The PDK used here is ASAP7 with modified .lib files: the timing, capacitance and power values were changed, while the .lef, .gds and wire RC files are unchanged. All results below are for the modified .lib, and differ from what the original PDK gives.

===== src/rtl/rmssd_window_sched.sv =====
// rmssd_window_sched: buffers RR samples and streams 8-sample windows to an RMSSD engine; RMSSD_OVERLAP_EN selects a 4-sample pop (sliding window) instead of 8
module rmssd_window_sched #(
    parameter int DEPTH       = 16,
    parameter int TIMEOUT_CYC = 32
) (
    input  logic       clk,
    input  logic       rst,
    input  logic [7:0] rr_in,
    input  logic       rr_valid,
    output logic       rr_ready,
    output logic       eng_rst_n,
    output logic       eng_valid,
    output logic [7:0] eng_rr,
    input  logic       eng_done,
    input  logic [7:0] eng_rmssd,
    output logic [7:0] rmssd_out,
    output logic       rmssd_valid,
    output logic       busy,
    output logic       overrun,
    output logic       timeout
);
    localparam int AW = $clog2(DEPTH);
    localparam int CW = (TIMEOUT_CYC > 8) ? $clog2(TIMEOUT_CYC) : 3;
`ifdef RMSSD_OVERLAP_EN
    localparam int POP = 4;
`else
    localparam int POP = 8;
`endif

    typedef enum logic [2:0] {S_FILL, S_KICK, S_STREAM, S_WAIT, S_CAPTURE, S_CLEAR} state_t;

    state_t          state, nxt;
    logic [7:0]      mem [DEPTH];
    logic [AW-1:0]   wr_ptr, rd_ptr;
    logic [AW:0]     count;
    logic [CW-1:0]   cnt;
    logic            full, push, pop, tmo;

    assign full      = count == (AW+1)'(DEPTH);
    assign rr_ready  = !full;
    assign push      = rr_valid && !full;
    assign tmo       = state == S_WAIT && !eng_done && cnt == CW'(TIMEOUT_CYC - 1);
    assign pop       = state == S_CAPTURE || tmo;
    assign busy      = state != S_FILL;
    assign eng_valid = state == S_KICK || state == S_STREAM;
    assign eng_rr    = state == S_STREAM ? mem[rd_ptr + AW'(cnt[2:0])] : 8'd0;

    // next-state: fixed-length KICK/STREAM, WAIT ends on done or timeout
    always_comb begin
        nxt = state;
        case (state)
            S_FILL:    nxt = count >= (AW+1)'(8) ? S_KICK : S_FILL;
            S_KICK:    nxt = S_STREAM;
            S_STREAM:  nxt = cnt[2:0] == 3'd7 ? S_WAIT : S_STREAM;
            S_WAIT:    nxt = eng_done ? S_CAPTURE : (tmo ? S_CLEAR : S_WAIT);
            S_CAPTURE: nxt = S_CLEAR;
            S_CLEAR:   nxt = S_FILL;
            default:   nxt = S_FILL;
        endcase
    end

    // state register and per-state cycle counter (restarts on every transition)
    always_ff @(posedge clk) begin
        state <= rst ? S_FILL : nxt;
        cnt   <= (rst || state != nxt) ? '0 : cnt + 1'b1;
    end

    // sample storage; stale entries are harmless since pointers define contents
    always_ff @(posedge clk) begin
        if (push) mem[wr_ptr] <= rr_in;
    end

    // FIFO pointers and exact occupancy; the window is popped only once it is done
    always_ff @(posedge clk) begin
        if (rst) begin
            wr_ptr <= '0;
            rd_ptr <= '0;
            count  <= '0;
        end else begin
            wr_ptr <= push ? wr_ptr + 1'b1 : wr_ptr;
            rd_ptr <= pop ? rd_ptr + AW'(POP) : rd_ptr;
            count  <= count + (AW+1)'(push) - (pop ? (AW+1)'(POP) : '0);
        end
    end

    // result capture, engine reset strobe and sticky error flags
    always_ff @(posedge clk) begin
        eng_rst_n   <= !rst && nxt != S_CLEAR;
        rmssd_valid <= !rst && state == S_CAPTURE;
        rmssd_out   <= rst ? 8'd0 : (state == S_CAPTURE ? eng_rmssd : rmssd_out);
        overrun     <= !rst && (overrun || (rr_valid && full));
        timeout     <= !rst && (timeout || tmo);
    end
endmodule

===== config.mk =====
export PLATFORM = asap7
export DESIGN_NAME = rmssd_window_sched
export DESIGN_NICKNAME = d
export VERILOG_FILES = /design/src/rtl/rmssd_window_sched.sv
export SDC_FILE = /design/constraint.sdc
export NUM_CORES = 1
export LEC_CHECK = 0
export BUFFER_PORTS_ARGS = -buffer_cell BUFx3_ASAP7_75t_R
export CORE_ASPECT_RATIO = 1.25
export CORE_MARGIN = 1
export CORE_UTILIZATION = 40
export CORNER = TC
export DETAILED_ROUTE_END_ITERATION = 8
export PLACE_DENSITY_LB_ADDON = 0.3
export SKIP_CTS_REPAIR_TIMING = 1
export SLEW_MARGIN = 20
export SYNTH_ARGS = -nofsm -noshare
export SYNTH_HDL_FRONTEND = slang
export SYNTH_SLANG_ARGS = --single-unit
export TC_NLDM_LIB_FILES = /design/modified/asap7sc7p5t_AO_RVT_TT_nldm_211120.lib /design/modified/asap7sc7p5t_INVBUF_RVT_TT_nldm_220122.lib /design/modified/asap7sc7p5t_OA_RVT_TT_nldm_211120.lib /design/modified/asap7sc7p5t_SIMPLE_RVT_TT_nldm_211120.lib /design/modified/asap7sc7p5t_SEQ_RVT_TT_nldm_220123.lib

===== constraint.sdc =====
# times in ps, capacitances in fF
create_clock -name clk -period 440 [get_ports clk]
set_clock_uncertainty 5 [all_clocks]
set_input_delay 44 -clock clk [delete_from_list [all_inputs] [get_ports clk]]
set_output_delay 44 -clock clk [all_outputs]
set_load 10 [all_outputs]

===== asap7_excerpts/config.mk =====
# Excerpt of asap7/config.mk
# The design's config.mk overrides what is set with ?=.
export DONT_USE_CELLS          = *x1p*_ASAP7* *xp*_ASAP7*
export DONT_USE_CELLS          += SDF* ICG*
export MIN_ROUTING_LAYER       ?= M2
export MIN_CLK_ROUTING_LAYER   ?= M4
export MAX_ROUTING_LAYER       ?= M7

===== asap7_excerpts/tech.lef =====
# Excerpt of asap7/lef/asap7_tech_1x_201209.lef
LAYER M1
  TYPE ROUTING ;
  DIRECTION VERTICAL ;
  PITCH 0.036 ;
  WIDTH 0.018 ;
END M1
LAYER M2
  TYPE ROUTING ;
  DIRECTION HORIZONTAL ;
  WIDTH 0.018 ;
  PITCH 0.045 0.036 ;
END M2
LAYER M3
  TYPE ROUTING ;
  DIRECTION VERTICAL ;
  PITCH 0.036 ;
  WIDTH 0.018 ;
END M3
LAYER M4
  TYPE ROUTING ;
  DIRECTION HORIZONTAL ;
  PITCH 0.048 ;
  WIDTH 0.024 ;
END M4
LAYER M5
  TYPE ROUTING ;
  DIRECTION VERTICAL ;
  PITCH 0.048 ;
  WIDTH 0.024 ;
END M5
LAYER M6
  TYPE ROUTING ;
  DIRECTION HORIZONTAL ;
  PITCH 0.064 ;
  WIDTH 0.032 ;
END M6
LAYER M7
  TYPE ROUTING ;
  DIRECTION VERTICAL ;
  PITCH 0.064 ;
  WIDTH 0.032 ;
  TYPE ROUTING ;
  DIRECTION VERTICAL ;
END M7
# Excerpt of asap7/lef/asap7sc7p5t_28_R_1x_220121a.lef
SITE asap7sc7p5t
  CLASS CORE ;
  SIZE 0.054 BY 0.270 ;
END asap7sc7p5t

===== asap7_excerpts/setRC.tcl =====
# Excerpt of asap7/setRC.tcl
# Resistance in kohm and capacitance in fF, per um of wire. Final timing uses extracted values instead.
set_layer_rc -layer M2 -resistance 4.62311E-02 -capacitance 1.84542E-01
set_layer_rc -layer M3 -resistance 3.63251E-02 -capacitance 1.53955E-01
set_layer_rc -layer M4 -resistance 2.03083E-02 -capacitance 1.89434E-01
set_layer_rc -layer M5 -resistance 1.93005E-02 -capacitance 1.71593E-01
set_layer_rc -layer M6 -resistance 1.18619E-02 -capacitance 1.76146E-01
set_layer_rc -layer M7 -resistance 1.25311E-02 -capacitance 1.47030E-01
set_wire_rc -signal -resistance 3.23151E-02 -capacitance 1.73323E-01
set_wire_rc -clock -resistance 5.13971E-02 -capacitance 1.44549E-01

===== asap7_excerpts/modified/cells.lib =====
/* modified .lib (not the original values) */
/* An excerpt, not the whole library; the values are the modified ones that the flow read. It holds,
   for a selection of cell families, the type with the most instances after synthesis (run 1). Some
   cells of the worst setup path after synthesis (run 1) are included. Some of that path's arcs have
   their delay table, with only the index points near the path's slews and loads. Of an arc's
   conditions, only those that set its delay on the path are kept. Further tables are examples, with
   their first few index points only. Units and nominal conditions, the same in each file, are given
   once. Everything else is left out. */
/* /design/modified/asap7sc7p5t_AO_RVT_TT_nldm_211120.lib (modified) */
library (asap7sc7p5t_AO_RVT_TT_nldm_211120) {
  delay_model : table_lookup;
  capacitive_load_unit (1,ff);
  leakage_power_unit : "1pW";
  time_unit : "1ps";
  voltage_unit : "1V";
  nom_voltage : 0.7;
  lu_table_template (delay_template_7x7_x1) {
    variable_1 : input_net_transition;
    variable_2 : total_output_net_capacitance;
  }
  cell (AO21x1_ASAP7_75t_R) {
    area : 0.08748;
    leakage_power () {
      value : 65.5198;
    }
    pin (Y) {
      direction : output;
      function : "(A1 * A2) + (B)";
    }
    pin (A1) {
      direction : input;
      capacitance : 0.683911;
      rise_capacitance : 0.683911;
      fall_capacitance : 0.673399;
    }
    pin (A2) {
      direction : input;
      capacitance : 0.701125;
      rise_capacitance : 0.701125;
      fall_capacitance : 0.70062;
    }
    pin (B) {
      direction : input;
      capacitance : 0.702007;
      rise_capacitance : 0.694347;
      fall_capacitance : 0.702007;
    }
  }
  cell (AO32x1_ASAP7_75t_R) {
    area : 0.11664;
    pin (Y) {
      direction : output;
      function : "(A1 * A2 * A3) + (B1 * B2)";
      timing () {
        related_pin : "A3";
        timing_sense : positive_unate;
        timing_type : combinational;
        when : "(A1 * A2 * B1 * !B2)";
        cell_fall (delay_template_7x7_x1) {
          index_1 ("5, 10");
          index_2 ("5.76, 11.52");
          values ( \
            "52.0328, 72.2281", \
            "53.5668, 73.7478" \
          );
        }
      }
    }
    pin (A1) {
      direction : input;
      capacitance : 0.617951;
      rise_capacitance : 0.613169;
      fall_capacitance : 0.617951;
    }
    pin (A2) {
      direction : input;
      capacitance : 0.512753;
      rise_capacitance : 0.512753;
      fall_capacitance : 0.508214;
    }
    pin (A3) {
      direction : input;
      capacitance : 0.572352;
      rise_capacitance : 0.572352;
      fall_capacitance : 0.567093;
    }
    pin (B1) {
      direction : input;
      capacitance : 0.544953;
      rise_capacitance : 0.544953;
      fall_capacitance : 0.544936;
    }
    pin (B2) {
      direction : input;
      capacitance : 0.493394;
      rise_capacitance : 0.493394;
      fall_capacitance : 0.486433;
    }
  }
}
/* /design/modified/asap7sc7p5t_INVBUF_RVT_TT_nldm_220122.lib (modified) */
library (asap7sc7p5t_INVBUF_RVT_TT_nldm_211120) {
  lu_table_template (delay_template_7x7_x1) {
    variable_1 : input_net_transition;
    variable_2 : total_output_net_capacitance;
  }
  cell (BUFx2_ASAP7_75t_R) {
    area : 0.0729;
    leakage_power () {
      value : 66.8487;
    }
    pin (Y) {
      direction : output;
      function : "A";
    }
    pin (A) {
      direction : input;
      capacitance : 0.502222;
      rise_capacitance : 0.502222;
      fall_capacitance : 0.502176;
    }
  }
  cell (BUFx3_ASAP7_75t_R) {
    area : 0.08748;
    pin (Y) {
      direction : output;
      function : "A";
      timing () {
        related_pin : "A";
        timing_sense : positive_unate;
        timing_type : combinational;
        cell_rise (delay_template_7x7_x1) {
          index_1 ("10, 20, 40, 80");
          index_2 ("2.88, 5.76, 11.52, 23.04");
          values ( \
            "15.7975, 19.2147, 25.6013, 38.0442", \
            "18.4442, 21.8384, 28.1566, 40.6039", \
            "22.7359, 26.1869, 32.5847, 45.0187", \
            "28.5591, 32.0421, 38.4448, 50.902" \
          );
        }
      }
    }
    pin (A) {
      direction : input;
      capacitance : 0.591815;
      rise_capacitance : 0.591815;
      fall_capacitance : 0.591792;
    }
  }
  cell (INVx1_ASAP7_75t_R) {
    area : 0.04374;
    leakage_power () {
      value : 29.1605;
    }
    pin (Y) {
      direction : output;
      function : "!A";
      timing () {
        related_pin : "A";
        timing_sense : negative_unate;
        timing_type : combinational;
        cell_rise (delay_template_7x7_x1) {
          index_1 ("5, 10, 20");
          index_2 ("0.72, 1.44");
          values ( \
            "6.07829, 8.6603", \
            "7.65544, 10.222", \
            "10.202, 13.4364" \
          );
        }
      }
    }
    pin (A) {
      direction : input;
      capacitance : 0.719116;
      rise_capacitance : 0.719116;
      fall_capacitance : 0.718791;
    }
  }
}
/* /design/modified/asap7sc7p5t_OA_RVT_TT_nldm_211120.lib (modified) */
library (asap7sc7p5t_OA_RVT_TT_nldm_211120) {
  lu_table_template (delay_template_7x7_x1) {
    variable_1 : input_net_transition;
    variable_2 : total_output_net_capacitance;
  }
  cell (OA211x2_ASAP7_75t_R) {
    area : 0.11664;
    leakage_power () {
      value : 109.328;
    }
    pin (Y) {
      direction : output;
      function : "(A1 * B * C) + (A2 * B * C)";
      timing () {
        related_pin : "C";
        timing_sense : positive_unate;
        timing_type : combinational;
        when : "(A1 * A2 * B)";
        cell_fall (delay_template_7x7_x1) {
          index_1 ("5, 10, 20");
          index_2 ("1.44, 2.88");
          values ( \
            "31.825, 35.3122", \
            "33.2372, 36.7447", \
            "36.2094, 39.7132" \
          );
        }
      }
    }
    pin (A1) {
      direction : input;
      capacitance : 0.444164;
      rise_capacitance : 0.439642;
      fall_capacitance : 0.444164;
    }
    pin (A2) {
      direction : input;
      capacitance : 0.470386;
      rise_capacitance : 0.470152;
      fall_capacitance : 0.470386;
    }
    pin (B) {
      direction : input;
      capacitance : 0.358369;
      rise_capacitance : 0.358369;
      fall_capacitance : 0.35267;
    }
    pin (C) {
      direction : input;
      capacitance : 0.368053;
      rise_capacitance : 0.368053;
      fall_capacitance : 0.360229;
    }
  }
}
/* /design/modified/asap7sc7p5t_SIMPLE_RVT_TT_nldm_211120.lib (modified) */
library (asap7sc7p5t_SIMPLE_RVT_TT_nldm_211120) {
  lu_table_template (delay_template_7x7_x1) {
    variable_1 : input_net_transition;
    variable_2 : total_output_net_capacitance;
  }
  power_lut_template (power_template_7x7_x1) {
    variable_1 : input_transition_time;
    variable_2 : total_output_net_capacitance;
  }
  cell (AND3x1_ASAP7_75t_R) {
    area : 0.08748;
    leakage_power () {
      value : 44.3344;
    }
    pin (Y) {
      direction : output;
      function : "(A * B * C)";
      timing () {
        related_pin : "A";
        timing_sense : positive_unate;
        timing_type : combinational;
        cell_rise (delay_template_7x7_x1) {
          index_1 ("5, 10, 20");
          index_2 ("0.72, 1.44");
          values ( \
            "16.8655, 19.7779", \
            "17.8632, 20.8121", \
            "20.0701, 22.9342" \
          );
        }
      }
    }
    pin (A) {
      direction : input;
      capacitance : 0.57796;
      rise_capacitance : 0.57732;
      fall_capacitance : 0.57796;
    }
    pin (B) {
      direction : input;
      capacitance : 0.541955;
      rise_capacitance : 0.541955;
      fall_capacitance : 0.530279;
    }
    pin (C) {
      direction : input;
      capacitance : 0.541244;
      rise_capacitance : 0.541244;
      fall_capacitance : 0.528491;
    }
  }
  cell (NAND2x1_ASAP7_75t_R) {
    area : 0.08748;
    leakage_power () {
      value : 60.2154;
    }
    pin (Y) {
      direction : output;
      function : "(!A) + (!B)";
      timing () {
        related_pin : "B";
        timing_sense : negative_unate;
        timing_type : combinational;
        cell_fall (delay_template_7x7_x1) {
          index_1 ("10, 20, 40, 80");
          index_2 ("0.72, 1.44");
          values ( \
            "8.3066, 10.48", \
            "10.4201, 13.371", \
            "13.1618, 17.2372", \
            "16.3007, 21.8157" \
          );
        }
      }
      internal_power () {
        related_pin : "B";
        rise_power (power_template_7x7_x1) {
          index_1 ("5, 10, 20");
          index_2 ("0.72, 1.44, 2.88");
          values ( \
            "0.205529, 0.213704, 0.220326", \
            "0.197443, 0.203849, 0.211258", \
            "0.189444, 0.194318, 0.201701" \
          );
        }
      }
    }
    pin (A) {
      direction : input;
      capacitance : 1.17832;
      rise_capacitance : 1.17832;
      fall_capacitance : 1.13523;
    }
    pin (B) {
      direction : input;
      capacitance : 1.17849;
      rise_capacitance : 1.17672;
      fall_capacitance : 1.17849;
    }
  }
  cell (NOR2x1_ASAP7_75t_R) {
    area : 0.08748;
    leakage_power () {
      value : 32.8251;
    }
    pin (Y) {
      direction : output;
      function : "(!A * !B)";
      timing () {
        related_pin : "A";
        timing_sense : negative_unate;
        timing_type : combinational;
        cell_rise (delay_template_7x7_x1) {
          index_1 ("5, 10, 20");
          index_2 ("0.72, 1.44, 2.88");
          values ( \
            "6.55228, 8.53302, 12.4351", \
            "7.6138, 9.61018, 13.5326", \
            "9.2992, 11.5207, 15.4641" \
          );
        }
      }
      internal_power () {
        related_pin : "B";
        rise_power (power_template_7x7_x1) {
          index_1 ("5, 10, 20");
          index_2 ("0.72, 1.44");
          values ( \
            "0.127725, 0.130229", \
            "0.123676, 0.127528", \
            "0.120896, 0.122948" \
          );
        }
      }
    }
    pin (A) {
      direction : input;
      capacitance : 1.38188;
      rise_capacitance : 1.32997;
      fall_capacitance : 1.38188;
    }
    pin (B) {
      direction : input;
      capacitance : 1.40371;
      rise_capacitance : 1.40371;
      fall_capacitance : 1.4003;
    }
  }
  cell (OR3x1_ASAP7_75t_R) {
    area : 0.08748;
    leakage_power () {
      value : 45.4418;
    }
    pin (Y) {
      direction : output;
      function : "(A) + (B) + (C)";
      timing () {
        related_pin : "C";
        timing_sense : positive_unate;
        timing_type : combinational;
        cell_fall (delay_template_7x7_x1) {
          index_1 ("5, 10, 20");
          index_2 ("0.72, 1.44");
          values ( \
            "16.7764, 18.9214", \
            "17.4444, 19.6025", \
            "18.6975, 20.8526" \
          );
        }
      }
    }
    pin (A) {
      direction : input;
      capacitance : 0.550103;
      rise_capacitance : 0.550103;
      fall_capacitance : 0.548153;
    }
    pin (B) {
      direction : input;
      capacitance : 0.514348;
      rise_capacitance : 0.503821;
      fall_capacitance : 0.514348;
    }
    pin (C) {
      direction : input;
      capacitance : 0.514614;
      rise_capacitance : 0.503105;
      fall_capacitance : 0.514614;
    }
  }
  cell (XNOR2x2_ASAP7_75t_R) {
    area : 0.16038;
    leakage_power () {
      value : 94.6148;
    }
    pin (Y) {
      direction : output;
      function : "(A * B) + (!A * !B)";
      timing () {
        related_pin : "A";
        timing_sense : positive_unate;
        timing_type : combinational;
        when : "B";
        cell_rise (delay_template_7x7_x1) {
          index_1 ("5, 10, 20");
          index_2 ("1.44, 2.88, 5.76");
          values ( \
            "21.8972, 25.5927, 31.939", \
            "23.0518, 26.7467, 33.0943", \
            "25.2998, 28.9825, 35.3065" \
          );
        }
      }
    }
    pin (A) {
      direction : input;
      capacitance : 0.924022;
      rise_capacitance : 0.919973;
      fall_capacitance : 0.924022;
    }
    pin (B) {
      direction : input;
      capacitance : 0.893331;
      rise_capacitance : 0.893331;
      fall_capacitance : 0.793982;
    }
  }
}
/* /design/modified/asap7sc7p5t_SEQ_RVT_TT_nldm_220123.lib (modified) */
library (asap7sc7p5t_SEQ_RVT_TT_nldm_220123) {
  lu_table_template (delay_template_7x7) {
    variable_1 : input_net_transition;
    variable_2 : total_output_net_capacitance;
  }
  power_lut_template (passive_power_template_7x1) {
    variable_1 : input_transition_time;
  }
  cell (DFFHQNx1_ASAP7_75t_R) {
    area : 0.2916;
    leakage_power () {
      value : 119.463;
    }
    pin (QN) {
      direction : output;
      function : "IQN";
      timing () {
        related_pin : "CLK";
        timing_sense : non_unate;
        timing_type : rising_edge;
        cell_rise (delay_template_7x7) {
          index_1 ("5, 10");
          index_2 ("0.72, 1.44");
          values ( \
            "37.0396, 40.8892", \
            "38.4029, 42.2569" \
          );
        }
      }
    }
    pin (CLK) {
      direction : input;
      capacitance : 0.598167;
      rise_capacitance : 0.597828;
      fall_capacitance : 0.598167;
      internal_power () {
        when : "(!D * !QN)";
        fall_power (passive_power_template_7x1) {
          index_1 ("5, 10");
          values ( \
            "0.573837, 0.570405" \
          );
        }
      }
    }
    pin (D) {
      direction : input;
      capacitance : 0.704116;
      rise_capacitance : 0.704116;
      fall_capacitance : 0.70019;
    }
    ff (IQN,IQNN) {
      clocked_on : "CLK";
      next_state : "!D";
    }
  }
}

Results with the modified .lib:
Word-level counts from Yosys, hierarchy flattened
Memories as Yosys holds them, arrays and structs flattened.
Cells that the tools add are included.
{"block": "word_totals", "regBits": 33, "ramBits": 128, "out_inout_bits": 23, "wordCells": 54, "memories": 1}
{"memory": "mem", "depth": 16, "word_bits": 8, "read_ports": 1, "rd_ports_with_merged_regs": 0, "wr": 1, "line_no": "33", "source": "logic [7:0] mem [DEPTH];"}
{"block": "classes", "add_sub_neg": 6, "order_cmp": 1, "n_eq_ne": 9, "mux": 9, "n_reduce_logical": 18}
{"cell": "$pmux 3 s5", "n": 1}
{"cell": "$eq 5x5->1 const B", "n": 2}
{"cell": "$logic_and 1x1->1", "n": 8}
{"cell": "$mux 8", "n": 1}
{"cell": "$eq 3x2->1 const B", "n": 2}
{"cell": "$eq 3x3->1 const B", "n": 2}
{"cell": "$mux 3", "n": 2}
{"cell": "$add 5x1->5", "n": 1}
{"cell": "$add 5x1->5 const B", "n": 1}
{"cell": "$ge 5x4->1 const B", "n": 1}
{"cell": "$logic_or 1x1->1", "n": 5}
{"cell": "$sub 5x4->5", "n": 1}
{"cell": "$add 4x1->4 const B", "n": 1}
{"cell": "$add 4x3->4", "n": 1}
{"cell": "$add 4x4->4 const B", "n": 1}
{"cell": "$mux 1", "n": 4}
{"cell": "$mux 4", "n": 1}
{"cell": "$eq 3x1->1 const B", "n": 1}
{"cell": "$logic_not 1->1", "n": 3}
{"cell": "$logic_not 3->1", "n": 1}
{"cell": "$ne 3x3->1", "n": 1}
{"cell": "$ne 3x3->1 const B", "n": 1}
{"cell": "$reduce_bool 3->1", "n": 1}

Depth between registers and ports, before layout
Gate-level depths: netlist (run 1).
{"block": "depth", "word_depth": 8, "ltp_mapped": 8, "mapped_depth_nobuf": 5}

Worst setup path before layout (run 1)
Ideal clock, no wire load.
{"block": "synth_path", "kind": "flip-flop to output port", "startpoint": "reg cnt[0]", "endpoint": "out eng_rr[0]", "arrival_ps": 233.6, "path_slack_ps": 157.4, "stages_incl_launch_ff": 8, "n_path_buf": 3, "path_cell_list": "DFFHQNx1 > BUFx3 > BUFx3 > BUFx3 > NAND2x1 > OA211x2 > OR3x1 > AO32x1"}
{"block": "synth_via", "elab_chain_len": 3}
{"element": "from (decl)", "line_no": "36", "source": "logic [CW-1:0] cnt;"}
{"element": "from (signal assigned)", "line_no": "65", "source": "cnt <= (rst || state != nxt) ? '0 : cnt + 1'b1;"}
{"element": "$add 4x3->4", "line_no": "46", "source": "assign eng_rr = state == S_STREAM ? mem[rd_ptr + AW'(cnt[2:0])] : 8'd0;"}
{"element": "$mem_v2 16x8"}
{"element": "$mux 8", "line_no": "46"}
{"element": "to (decl)", "line_no": "13", "source": "output logic [7:0] eng_rr,"}
Every way passes these cells.

Final worst setup path (run 1)
{"block": "layout_path", "startpoint": "reg cnt[0]", "endpoint": "out eng_rr[3]"}
Same word-level chain as after synthesis.

Use of the excerpt's cells after synthesis (run 1)
{"cell_type": "DFFHQNx1", "n": 158, "area_um2": 46.073}
{"cell_type": "NAND2x1", "n": 119, "area_um2": 10.410}
{"cell_type": "NOR2x1", "n": 94, "area_um2": 8.223}
{"cell_type": "INVx1", "n": 92, "area_um2": 4.024}
{"cell_type": "AO21x1", "n": 77, "area_um2": 6.736}
{"cell_type": "OA211x2", "n": 65, "area_um2": 7.582}
{"cell_type": "BUFx2", "n": 63, "area_um2": 4.593}
{"cell_type": "OR3x1", "n": 28, "area_um2": 2.449}
{"cell_type": "BUFx3", "n": 12, "area_um2": 1.050}
{"cell_type": "AND3x1", "n": 11, "area_um2": 0.962}
{"cell_type": "AO32x1", "n": 8, "area_um2": 0.933}
{"cell_type": "XNOR2x2", "n": 6, "area_um2": 0.962}
{"cell_type": "other types (18)", "n": 152, "area_um2": 17.452}
{"cell_type": "total", "n": 885, "area_um2": 111.450}

Cell delays on the worst setup path before layout (run 1)
Ideal clock, no wire load.
{"block": "synth_path_start", "kind": "flip-flop to output port", "launch_clock_arrival_ps": 0.0}
{"cell_type": "DFFHQNx1", "pins": "CLK->QN", "edge_in_out": "rise->rise", "in_slew_ps": 0.0, "fanout": 1, "load_cap_fF": 0.59, "cell_delay_ps": 35.0, "t_out_ps": 35.0}
{"cell_type": "BUFx3", "pins": "A->Y", "edge_in_out": "rise->rise", "in_slew_ps": 13.2, "fanout": 7, "load_cap_fF": 4.06, "cell_delay_ps": 18.0, "t_out_ps": 53.0}
{"cell_type": "BUFx3", "pins": "A->Y", "edge_in_out": "rise->rise", "in_slew_ps": 13.2, "fanout": 10, "load_cap_fF": 9.92, "cell_delay_ps": 24.6, "t_out_ps": 77.7}
{"cell_type": "BUFx3", "pins": "A->Y", "edge_in_out": "rise->rise", "in_slew_ps": 26.7, "fanout": 10, "load_cap_fF": 11.78, "cell_delay_ps": 29.9, "t_out_ps": 107.6}
{"cell_type": "NAND2x1", "pins": "B->Y", "edge_in_out": "rise->fall", "in_slew_ps": 31.2, "fanout": 1, "load_cap_fF": 0.36, "cell_delay_ps": 10.2, "t_out_ps": 117.7}
{"cell_type": "OA211x2", "pins": "C->Y", "edge_in_out": "fall->fall", "in_slew_ps": 11.4, "fanout": 1, "load_cap_fF": 0.51, "cell_delay_ps": 31.4, "t_out_ps": 149.2}
{"cell_type": "OR3x1", "pins": "C->Y", "edge_in_out": "fall->fall", "in_slew_ps": 10.7, "fanout": 1, "load_cap_fF": 0.57, "cell_delay_ps": 17.1, "t_out_ps": 166.2}
{"cell_type": "AO32x1", "pins": "A3->Y", "edge_in_out": "fall->fall", "in_slew_ps": 6.6, "fanout": 1, "load_cap_fF": 10.00, "cell_delay_ps": 67.4, "t_out_ps": 233.6}
{"block": "synth_capture", "arrival_ps": 233.6, "required_ps": 391.0, "path_slack_ps": 157.4}

Results with the modified .lib:
==> results of run 1 <==
[report_power, final]
part / switching [mW] / internal (mW)
logic: 0.0963 / 0.101
clock network: 0.216 / 0.218
registers: 0.0558 / 0.515
[per-layer routing]
metal  wire length (um)  global-route usage [%]  vias up
M4                  140                    2.10       37
M5                   42                    1.80        0
M2                  894                    17.5     3984
M6                    0                       0        0
M1                    -                       -     2867
M3                 1130                    16.0      303
M7                    0                       0        -
[worst register-to-register path, stage delays in order (launching register included)]
cell and delay [ps]:
DFFHQNx3 85, BUFx3 46, OR5x1 42, OR5x1 43, NAND2x1 25, XNOR2x2 39
AND2x2 15
[layout by cell type (no fill, tap or decap), types with 7 or more instances in the layout]
master      n
OA21x2     58
AND3x1     11
OR5x1       7
BUFx10     17
DFFHQNx1  157
AO21x2     24
OR3x1      28
OA211x2    65
NOR2x1     94
BUFx3      46
BUFx2      11
INVx1      92
NAND2x1   119
AO32x1      8
AND2x2      8
AO21x1     77
[cell families after synthesis]
kind of cell	count (synthesis)	synth area share, %
XOR/XNOR	8	1.15
AND/OR/NAND/NOR	289	23.3
buffers and inverters	189	11.9
flip-flops	158	41.3
AO/OA/AOI/OAI	241	22.3
[through the flow]
stage	instances	worst slack, ps	cell area [um^2]	util, %
global placement	973	127	111	40.5
detailed placement	973	127	111	40.5
CTS	1005	54.0	117	42.9
finish	1016	43.0	118	43.2
floorplan	885	157	111	-
global route	1016	37.9	118	43.2
[worst max-delay path by stage]
| stage | slack, ps | end | cells after the start | from |
|---|---|---|---|---|
| 2_1_floorplan | 157 | eng_rr[0] | 7 | cnt[0] |
| 3_3_place_gp | 127 | eng_rr[3] | 7 | cnt[0] |
| 3_5_place_dp | 127 | eng_rr[1] | 6 | cnt[1] |
| 4_1_cts | 54 | eng_rr[1] | 6 | cnt[1] |
| 5_1_grt | 38 | eng_rr[7] | 6 | cnt[0] |
| 6_report | 43 | eng_rr[3] | 5 | cnt[0] |
[layout make-up]
type | count | area (um^2)
fill | 1388 | 155
timing repair buffer | 59 | 5.12
multi-input combinational | 538 | 52.1
clock inverter | 12 | 2.08
sequential | 158 | 46.1
clock buffer | 20 | 4.45
inverter | 93 | 4.08
tap | 136 | 3.97
[registers in the layout (all words and copies together) (netlist names)]
name / count
cnt: 5
count: 5
eng_rst_n: 1
mem: 128
overrun: 1
rd_ptr: 1
rmssd_out: 8
rmssd_valid: 1
state: 3
timeout: 1
wr_ptr: 4
==> impl_metrics.csv, run 1 <==
group,metric,value,unit
clock_network,cts_made_buffers,17,
layout,nNetsFinal,887,
worst_setup_path,critPathLaunchType,"flop",
die,fp.dieW,16.9,um
pwr,ir_drop,4080,uV
placed_design,gp_congestion,0.558,
synthesis,yosysMostFrequentCell,"DFFHQNx1",
worst_setup_path,crit_fanout,47,
pwr,power,1.20,mW
synthesis,synthCells,885,
clock_network,clkSinkCount,158,
global_routing,overflow,0,
synthesis,ys_seq_elements,158,
clock_network,cts-root-buf,"BUFx4",
die,ios,43,
worst_hold_path,worst_hold_path.endpoint,"overrun",
layout,insertedDiodeCount,0,
worst_setup_path,rrSetupSlack,136,ps
worst_setup_path,cp.required,391,ps
synthesis,synth_top_area_cell,"DFFHQNx1",
synthesis,syn-cell-area,111,um^2
die,rows,68,
worst_setup_path,crit_family,"flip-flops",
synthesis,avgSynthCellArea,0.126,um^2
global_routing,grt_pass1_wl,3380,um
clock_network,cts_buffer_depth,2,
worst_setup_path,timing.rr.start,"cnt[0]",
synthesis,synthTopCellsByCount,"DFFHQNx1 (158), NAND2x1 (119), NOR2x1 (94)",
worst_setup_path,worstPathCellList,"BUFx6f -> OA211x2 -> OR3x1 -> AO32x1 -> BUFx3",
detailed_routing,first_pass_iters,4,
detailed_routing,drt-wirelength-per-cell,2.17,um
worst_hold_path,hp-class,"primary input to flop",
die,die_h,20.7,um
die,core_area,273,um^2
global_routing,grt_use_total,7.72,%
synthesis,synth_area_leaders,"DFFHQNx1 (41%), NAND2x1 (9.3%), NOR2x1 (7.4%), OA211x2 (6.8%), AO21x1 (6.0%)",
global_routing,first_global_vias,6389,
worst_setup_path,r2r_end,"count[3]",
detailed_routing,drtIter0Drc,160,
synthesis,yosysWarnings,1,
timing,timing.hold.ws,4.82,ps
worst_setup_path,cp_slowest_cell,"DFFHQNx3",
synthesis,synthArstFlopShare,0,%
placed_design,hpwl,1460,um
clock_network,clk_pin_slew,16,ps
synthesis,yosysTopAreaCellShare,41.3,%
clock_network,tritoncts,"built",
run_status,status,"completed",
timing,min_period,397,ps
detailed_routing,vias,7191,
placed_design,io_buffers,42,
synthesis,syn_nets,905,
detailed_routing,antenna_left,0,
job,maxCapViolations,0,
timing,slew_headroom,49.6,%
timing,fmaxAchievable,2520,MHz
worst_setup_path,end_kind,"primary output",
worst_setup_path,worst-path-buf-inv,2,
pwr,power.density,10200,nW/um^2
global_routing,grt_max_degree,48,
worst_setup_path,slowest_delay,85,ps
detailed_routing,route.detailed.drc,0,
synthesis,ys_seq_area_share,41.3,%
detailed_routing,via_per_inst,7.08,
clock_network,h-tree-depth,4,
clock_network,clk_latency,68,ps
timing,slew_viol_final,0,
die,initial_core_util,40.9,%
worst_setup_path,rr_worst_depth,6,
timing,tns,0,ps
detailed_routing,wirelength,2210,um
timing,rsz0062_at_grt,"no",
worst_hold_path,holdPathStages,3,
timing,finalSetupViolCount,0,
synthesis,synth.distinct_cells,30,
worst_setup_path,worstPathArrival,348,ps
synthesis,synth-main-ff-cell,"DFFHQNx1",
pwr,leakagePower,57.0,nW
layout,areaGrowthSynthToFinish,5.76,%
worst_hold_path,hold_start,"rr_valid",
layout,drive_gt1_share,29.9,%
timing,finalCritPeriodShare,90.2,%
die,dieArea,350,um^2
timing,finalHoldViolations,0,
timing,worstMarginPinSlew,161,ps
worst_setup_path,crit_type,"flop to primary output",
Power figures use the tool's default switching activity.
==> run 2, diff against run 1 <==
--- a/config.mk
+++ b/config.mk
@@ -11,7 +11,9 @@
 export CORE_UTILIZATION = 40
 export CORNER = TC
 export DETAILED_ROUTE_END_ITERATION = 8
+export GPL_TIMING_DRIVEN = 0
 export PLACE_DENSITY_LB_ADDON = 0.3
+export REMOVE_ABC_BUFFERS = 1
 export SKIP_CTS_REPAIR_TIMING = 1
 export SLEW_MARGIN = 20
 export SYNTH_ARGS = -nofsm -noshare
Results with the modified .lib:
==> run 2 against run 1 <==
Count of clock-buffer cells in the layout is 9 higher. Critical endpoint unchanged. First-iteration DRC count rose by 9.4%. Maximum frequency fell by 6.6%. Sequential share of layout area is 0.19 points lower. Critical path depth is 1 higher. Worst hold slack improved by 0.17 ps. Final area is 0.51% higher. Die area unchanged. Highest routed layer unchanged. Setup slack lost 28 ps. Core utilization is 0.22 points higher. Register-to-register slack better by 6 ps.
==> impl_metrics.csv, run 2 (same netlist as run 1, synthesis figures left out) <==
group,metric,value,unit
run_status,status,"completed",
detailed_routing,wl_m4,118,um
timing,finalSetupViolCount,0,
timing,finalCritPeriodShare,96.6,%
worst_setup_path,worstPathArrival,376,ps
clock_network,cts-root-buf,"BUFx4",
timing,min_period,425,ps
global_routing,first_global_vias,6264,
worst_setup_path,crit_family,"compound AO/OA/AOI/OAI gates",
layout,areaGrowthSynthToFinish,6.29,%
layout,final_common_cell,"DFFHQNx1",
clock_network,clkSinkCount,158,
pwr,power.density,10400,nW/um^2
detailed_routing,wirelength,1960,um
detailed_routing,drt-wirelength-per-cell,1.93,um
worst_setup_path,timing.rr.start,"wr_ptr[0]",
die,ios,43,
detailed_routing,drt-m2-wl,878,um
timing,finalHoldViolations,0,
worst_setup_path,crit_fanout,37,
die,die_h,20.7,um
worst_setup_path,rr_worst_depth,3,
detailed_routing,antenna_left,0,
global_routing,grt_max_degree,40,
timing,slew_viol_final,0,
layout,nFillCells,1365,
die,rows,68,
clock_network,clk_pin_slew,16,ps
clock_network,cts_buffer_depth,2,
worst_setup_path,crit_type,"flop to primary output",
layout,fin_util,43.4,%
timing,slew_headroom,50.4,%
placed_design,hpwl,1200,um
layout,stdcell_area,118,um^2
placed_design,io_buffers,42,
clock_network,tritoncts,"built",
global_routing,grt_pass1_wl,3060,um
worst_setup_path,worstPathCellList,"INVx3 -> OA211x2 -> OR3x1 -> OA21x2 -> AO32x1 -> BUFx3",
die,initial_core_util,40.9,%
worst_setup_path,critPathLaunchType,"flop",
detailed_routing,vias,6955,
placed_design,place_area,111,um^2
worst_setup_path,slowest_delay,93,ps
detailed_routing,drtIter0Drc,175,
layout,largest_reg_flops,128,
worst_hold_path,worst_hold_path.endpoint,"overrun",
layout,insertedDiodeCount,0,
worst_setup_path,cp.required,391,ps
detailed_routing,route.detailed.drc,0,
job,maxCapViolations,0,
worst_hold_path,hold_start,"rr_valid",
pwr,ir_drop,3690,uV
layout,nNetsFinal,885,
worst_setup_path,r2r_end,"mem[3][6]",
detailed_routing,first_pass_iters,4,
worst_setup_path,cp_slowest_cell,"DFFHQNx2",
worst_setup_path,rrSetupSlack,142,ps
layout,regMostFlops,"mem",
die,fp.dieW,16.9,um
detailed_routing,via_per_inst,6.86,
pwr,leakagePower,58.3,nW
die,dieArea,350,um^2
layout,drive_gt1_share,30.1,%
global_routing,grt_use_total,6.77,%
placed_design,gp_congestion,0.523,
clock_network,cts_made_buffers,17,
clock_network,clk_latency,67,ps
global_routing,overflow,0,
layout,final_cell_mix,"DFFHQNx1 (156), NAND2x1 (119), NOR2x1 (94)",
layout,reg_top3,"mem: 128 flops, rmssd_out: 8 flops",
timing,fmaxAchievable,2350,MHz
timing,rsz0062_at_grt,"no",
worst_hold_path,holdPathStages,3,
clock_network,h-tree-depth,4,
detailed_routing,wl_m3,936,um
timing,worstMarginPinSlew,159,ps
worst_setup_path,worst-path-buf-inv,2,
worst_setup_path,end_kind,"primary output",
worst_hold_path,hp-class,"primary input to flop",
die,core_area,273,um^2
## run 2: changes by cell type in the layout (fill, tap and decap cells not counted), sizes merged
cell	change
BUF	+7
CKINVDC	-4
INV	-5
## run 2: area by class of cell
type | count | area (um^2) | area share (%)
multi-input combinational | 538 | 52.1 | 44.0
tap | 136 | 3.97 | 3.35
inverter | 93 | 4.13 | 3.48
timing repair buffer | 57 | 5.70 | 4.81
clock inverter | 3 | 0.219 | 0.185
clock buffer | 29 | 6.27 | 5.29
sequential | 158 | 46.1 | 38.9
## run 2: where the power goes
group	switching, mW	internal, mW
Sequential	0.0575	0.516
Clock	0.183	0.289
Combinational	0.0862	0.103
Total	0.327	0.908
## run 2: how the worst max path moves through the flow
stage / from / to / slack (ps) / cells after the start
5_1_grt: cnt[0] / eng_rr[5] / 3 / 8
4_1_cts: cnt[1] / eng_rr[5] / -111 / 6
6_report: cnt[1] / eng_rr[3] / 15 / 6
3_5_place_dp: cnt[1] / eng_rr[5] / -41 / 6
3_3_place_gp: cnt[0] / eng_rr[3] / -257 / 5
2_1_floorplan: cnt[0] / eng_rr[0] / -170 / 4
## run 2: worst register-to-register path: cells and delay by family (launching register included)
kind	cells	stage delay, ps
and+or+nand+nor	1	89
AOI/OAI and AO/OA	2	122
DFF	1	69
## run 2: metal layers
metal  vias up  track usage, %  share of wire, %
M6           0               0                 0
M4          30            2.15               6.0
M7           -               0                 0
M1        2863               -                 -
M5           0            1.55               1.4
M3         259            13.1                48
M2        3803            16.3                45
## run 2: through the flow
step	std cells	hold slack, ps	power, mW	setup TNS, ps	setup slack [ps]
floorplan	789	36.2	0.740	-2478	-170
global placement	967	41.9	0.771	-3961	-257
detailed placement	970	42.2	0.773	-285	-41.0
CTS	1002	-11.8	1.24	-848	-111
global route	1014	3.03	1.26	0	3.41
finish	1014	4.99	1.23	0	14.9
==> run 3, diff against run 2 <==
--- a/config.mk
+++ b/config.mk
@@ -8,11 +8,12 @@
 export BUFFER_PORTS_ARGS = -buffer_cell BUFx3_ASAP7_75t_R
 export CORE_ASPECT_RATIO = 1.25
 export CORE_MARGIN = 1
-export CORE_UTILIZATION = 40
+export CORE_UTILIZATION = 60
 export CORNER = TC
 export DETAILED_ROUTE_END_ITERATION = 8
 export GPL_TIMING_DRIVEN = 0
 export PLACE_DENSITY_LB_ADDON = 0.3
+export RECOVER_POWER = 25
 export REMOVE_ABC_BUFFERS = 1
 export SKIP_CTS_REPAIR_TIMING = 1
 export SLEW_MARGIN = 20
Results with the modified .lib:
==> run 3 against run 2 <==
Non-clock buffer count is the same. Final area shrank 0.99%. Via count grew 2.3%. Highest routed layer unchanged. Routed wire length grew 0.51%. Core utilization grew 20 points. Critical path type unchanged. Total power shrank 1.8%. Critical path depth grew 2. Register-to-register slack gained 3 ps. Sequential share of layout area grew 0.39 points. Die area shrank 30%. Critical endpoint is now eng_rr[5]. Worst hold slack is essentially flat. Setup slack lost 7.0 ps.
==> impl_metrics.csv, run 3 (same netlist as run 1, synthesis figures left out) <==
group,metric,value,unit
pwr,ir_drop,4100,uV
die,rows,56,
layout,nNetsFinal,885,
worst_setup_path,end_kind,"primary output",
clock_network,clkSinkCount,158,
timing,min_period,432,ps
timing,rsz0062_at_grt,"yes",
global_routing,grtUsagem3,22.2,%
timing,fin_ws,7.95,ps
global_routing,first_global_vias,6711,
layout,largest_reg_flops,128,
layout,drive_gt1_share,30.0,%
detailed_routing,drt-wirelength-per-cell,1.99,um
detailed_routing,vias,7116,
die,dieArea,245,um^2
worst_setup_path,crit_fanout,32,
detailed_routing,route.detailed.drc,0,
layout,stdcell_area,117,um^2
layout,final_cell_mix,"DFFHQNx1 (156), NAND2x1 (119), NOR2x1 (94)",
die,die_h,17.2,um
clock_network,cts-root-buf,"BUFx4",
detailed_routing,first_pass_iters,4,
die,fp.dieW,14.2,um
timing,fmaxAchievable,2310,MHz
placed_design,hpwl,1240,um
global_routing,top_usage_layer,"M3",
global_routing,grt_max_degree,41,
placed_design,io_buffers,42,
run_status,status,"completed",
timing,timing.hold.ws,5.03,ps
clock_network,h-tree-depth,4,
global_routing,overflow,0,
timing,slew_viol_final,0,
global_routing,m4_usage,3.29,%
detailed_routing,antenna_left,0,
layout,areaGrowthSynthToFinish,5.25,%
timing,slew_headroom,50.7,%
placed_design,dp_worst_setup_slack,-34.4,ps
pwr,leakagePower,57.6,nW
timing,finalHoldViolations,0,
clock_network,clk_latency,67,ps
die,initial_core_util,60.7,%
clock_network,tritoncts,"built",
layout,insertedDiodeCount,0,
global_routing,grt_use_total,9.97,%
timing,finalSetupViolCount,0,
placed_design,gp_congestion,0.552,
global_routing,grt_pass1_wl,3150,um
worst_setup_path,cp.required,391,ps
clock_network,cts_made_buffers,17,
pwr,power,1.21,mW
clock_network,clk_pin_slew,16,ps
global_routing,m2_usage,20.9,%
layout,regMostFlops,"mem",
placed_design,place_area,110,um^2
layout,final_common_cell,"DFFHQNx1",
detailed_routing,via_per_inst,7.19,
die,core_area,184,um^2
detailed_routing,drtIter0Drc,173,
die,ios,43,
layout,reg_top3,"mem: 128 flops, rmssd_out: 8 flops",
worst_setup_path,crit_type,"flop to primary output",
worst_hold_path,hp-class,"primary input to flop",
layout,multiInputGateArea,52.1,um^2
layout,nFillCells,885,
layout,fin_util,63.8,%
job,maxCapViolations,0,
clock_network,cts_buffer_depth,2,
timing,finalCritPeriodShare,98.2,%
worst_setup_path,worstPathArrival,383,ps
worst_setup_path,critPathLaunchType,"flop",
pwr,power.density,10300,nW/um^2
layout,seqCellArea,46.1,um^2
timing,worstMarginPinSlew,158,ps
detailed_routing,wirelength,1970,um
run 3: cell types whose count changed in the layout (fill, tap and decap cells not counted), moves of 2 or more:
cell	previous run	this run
BUFx10	20	18
INVx5	0	4
INVx4	0	3
BUFx2	14	23
BUFx24	5	3
BUFx3	42	29
INVx3	4	2
run 3: worst paths after layout:
kind | from | endpoint | slack (ps) | cells after the start
setup reg to reg | wr_ptr[0] | mem[3][7] | 145 | 3
hold / removal | rr_valid | overrun | 5 | 3
hold reg to reg | timeout | timeout | 42 | 1
setup / recovery | cnt[0] | eng_rr[5] | 8 | 8
run 3: power by group:
part	total (mW)	internal (mW)	switching, mW
logic	0.190	0.102	0.0878
clock network	0.448	0.249	0.199
registers	0.575	0.516	0.0593
run 3: metal layers:
layer	share of wire (%)	wire, um
M2	37	725
M3	54	1070
M4	8.0	157
M5	1.2	23
M6	0	0
M7	0	0
run 3: worst max-delay path, cell delays in order (launching register included):
cell	delay [ps]
DFFHQNx3	89
BUFx16f	35
BUFx16f	27
NAND2x1	18
OA21x2	20
AO21x1	19
OA21x2	20
AO32x1	35
BUFx6f	22
run 3: layout make-up:
class / count / area share (%)
inverters: 93 / 3.52
clock inverters: 9 / 0.907
flip-flops and latches: 158 / 39.3
clock buffers: 23 / 4.44
well taps: 112 / 2.78
repair buffers: 57 / 4.66
multi-input cells: 538 / 44.4
run 3: per-stage QoR:
step / TNS (ps) / cells
global route: 0 / 990
detailed placement: -253 / 946
finish: 0 / 990
global placement: -3773 / 943
CTS: -812 / 978
floorplan: -2478 / 789
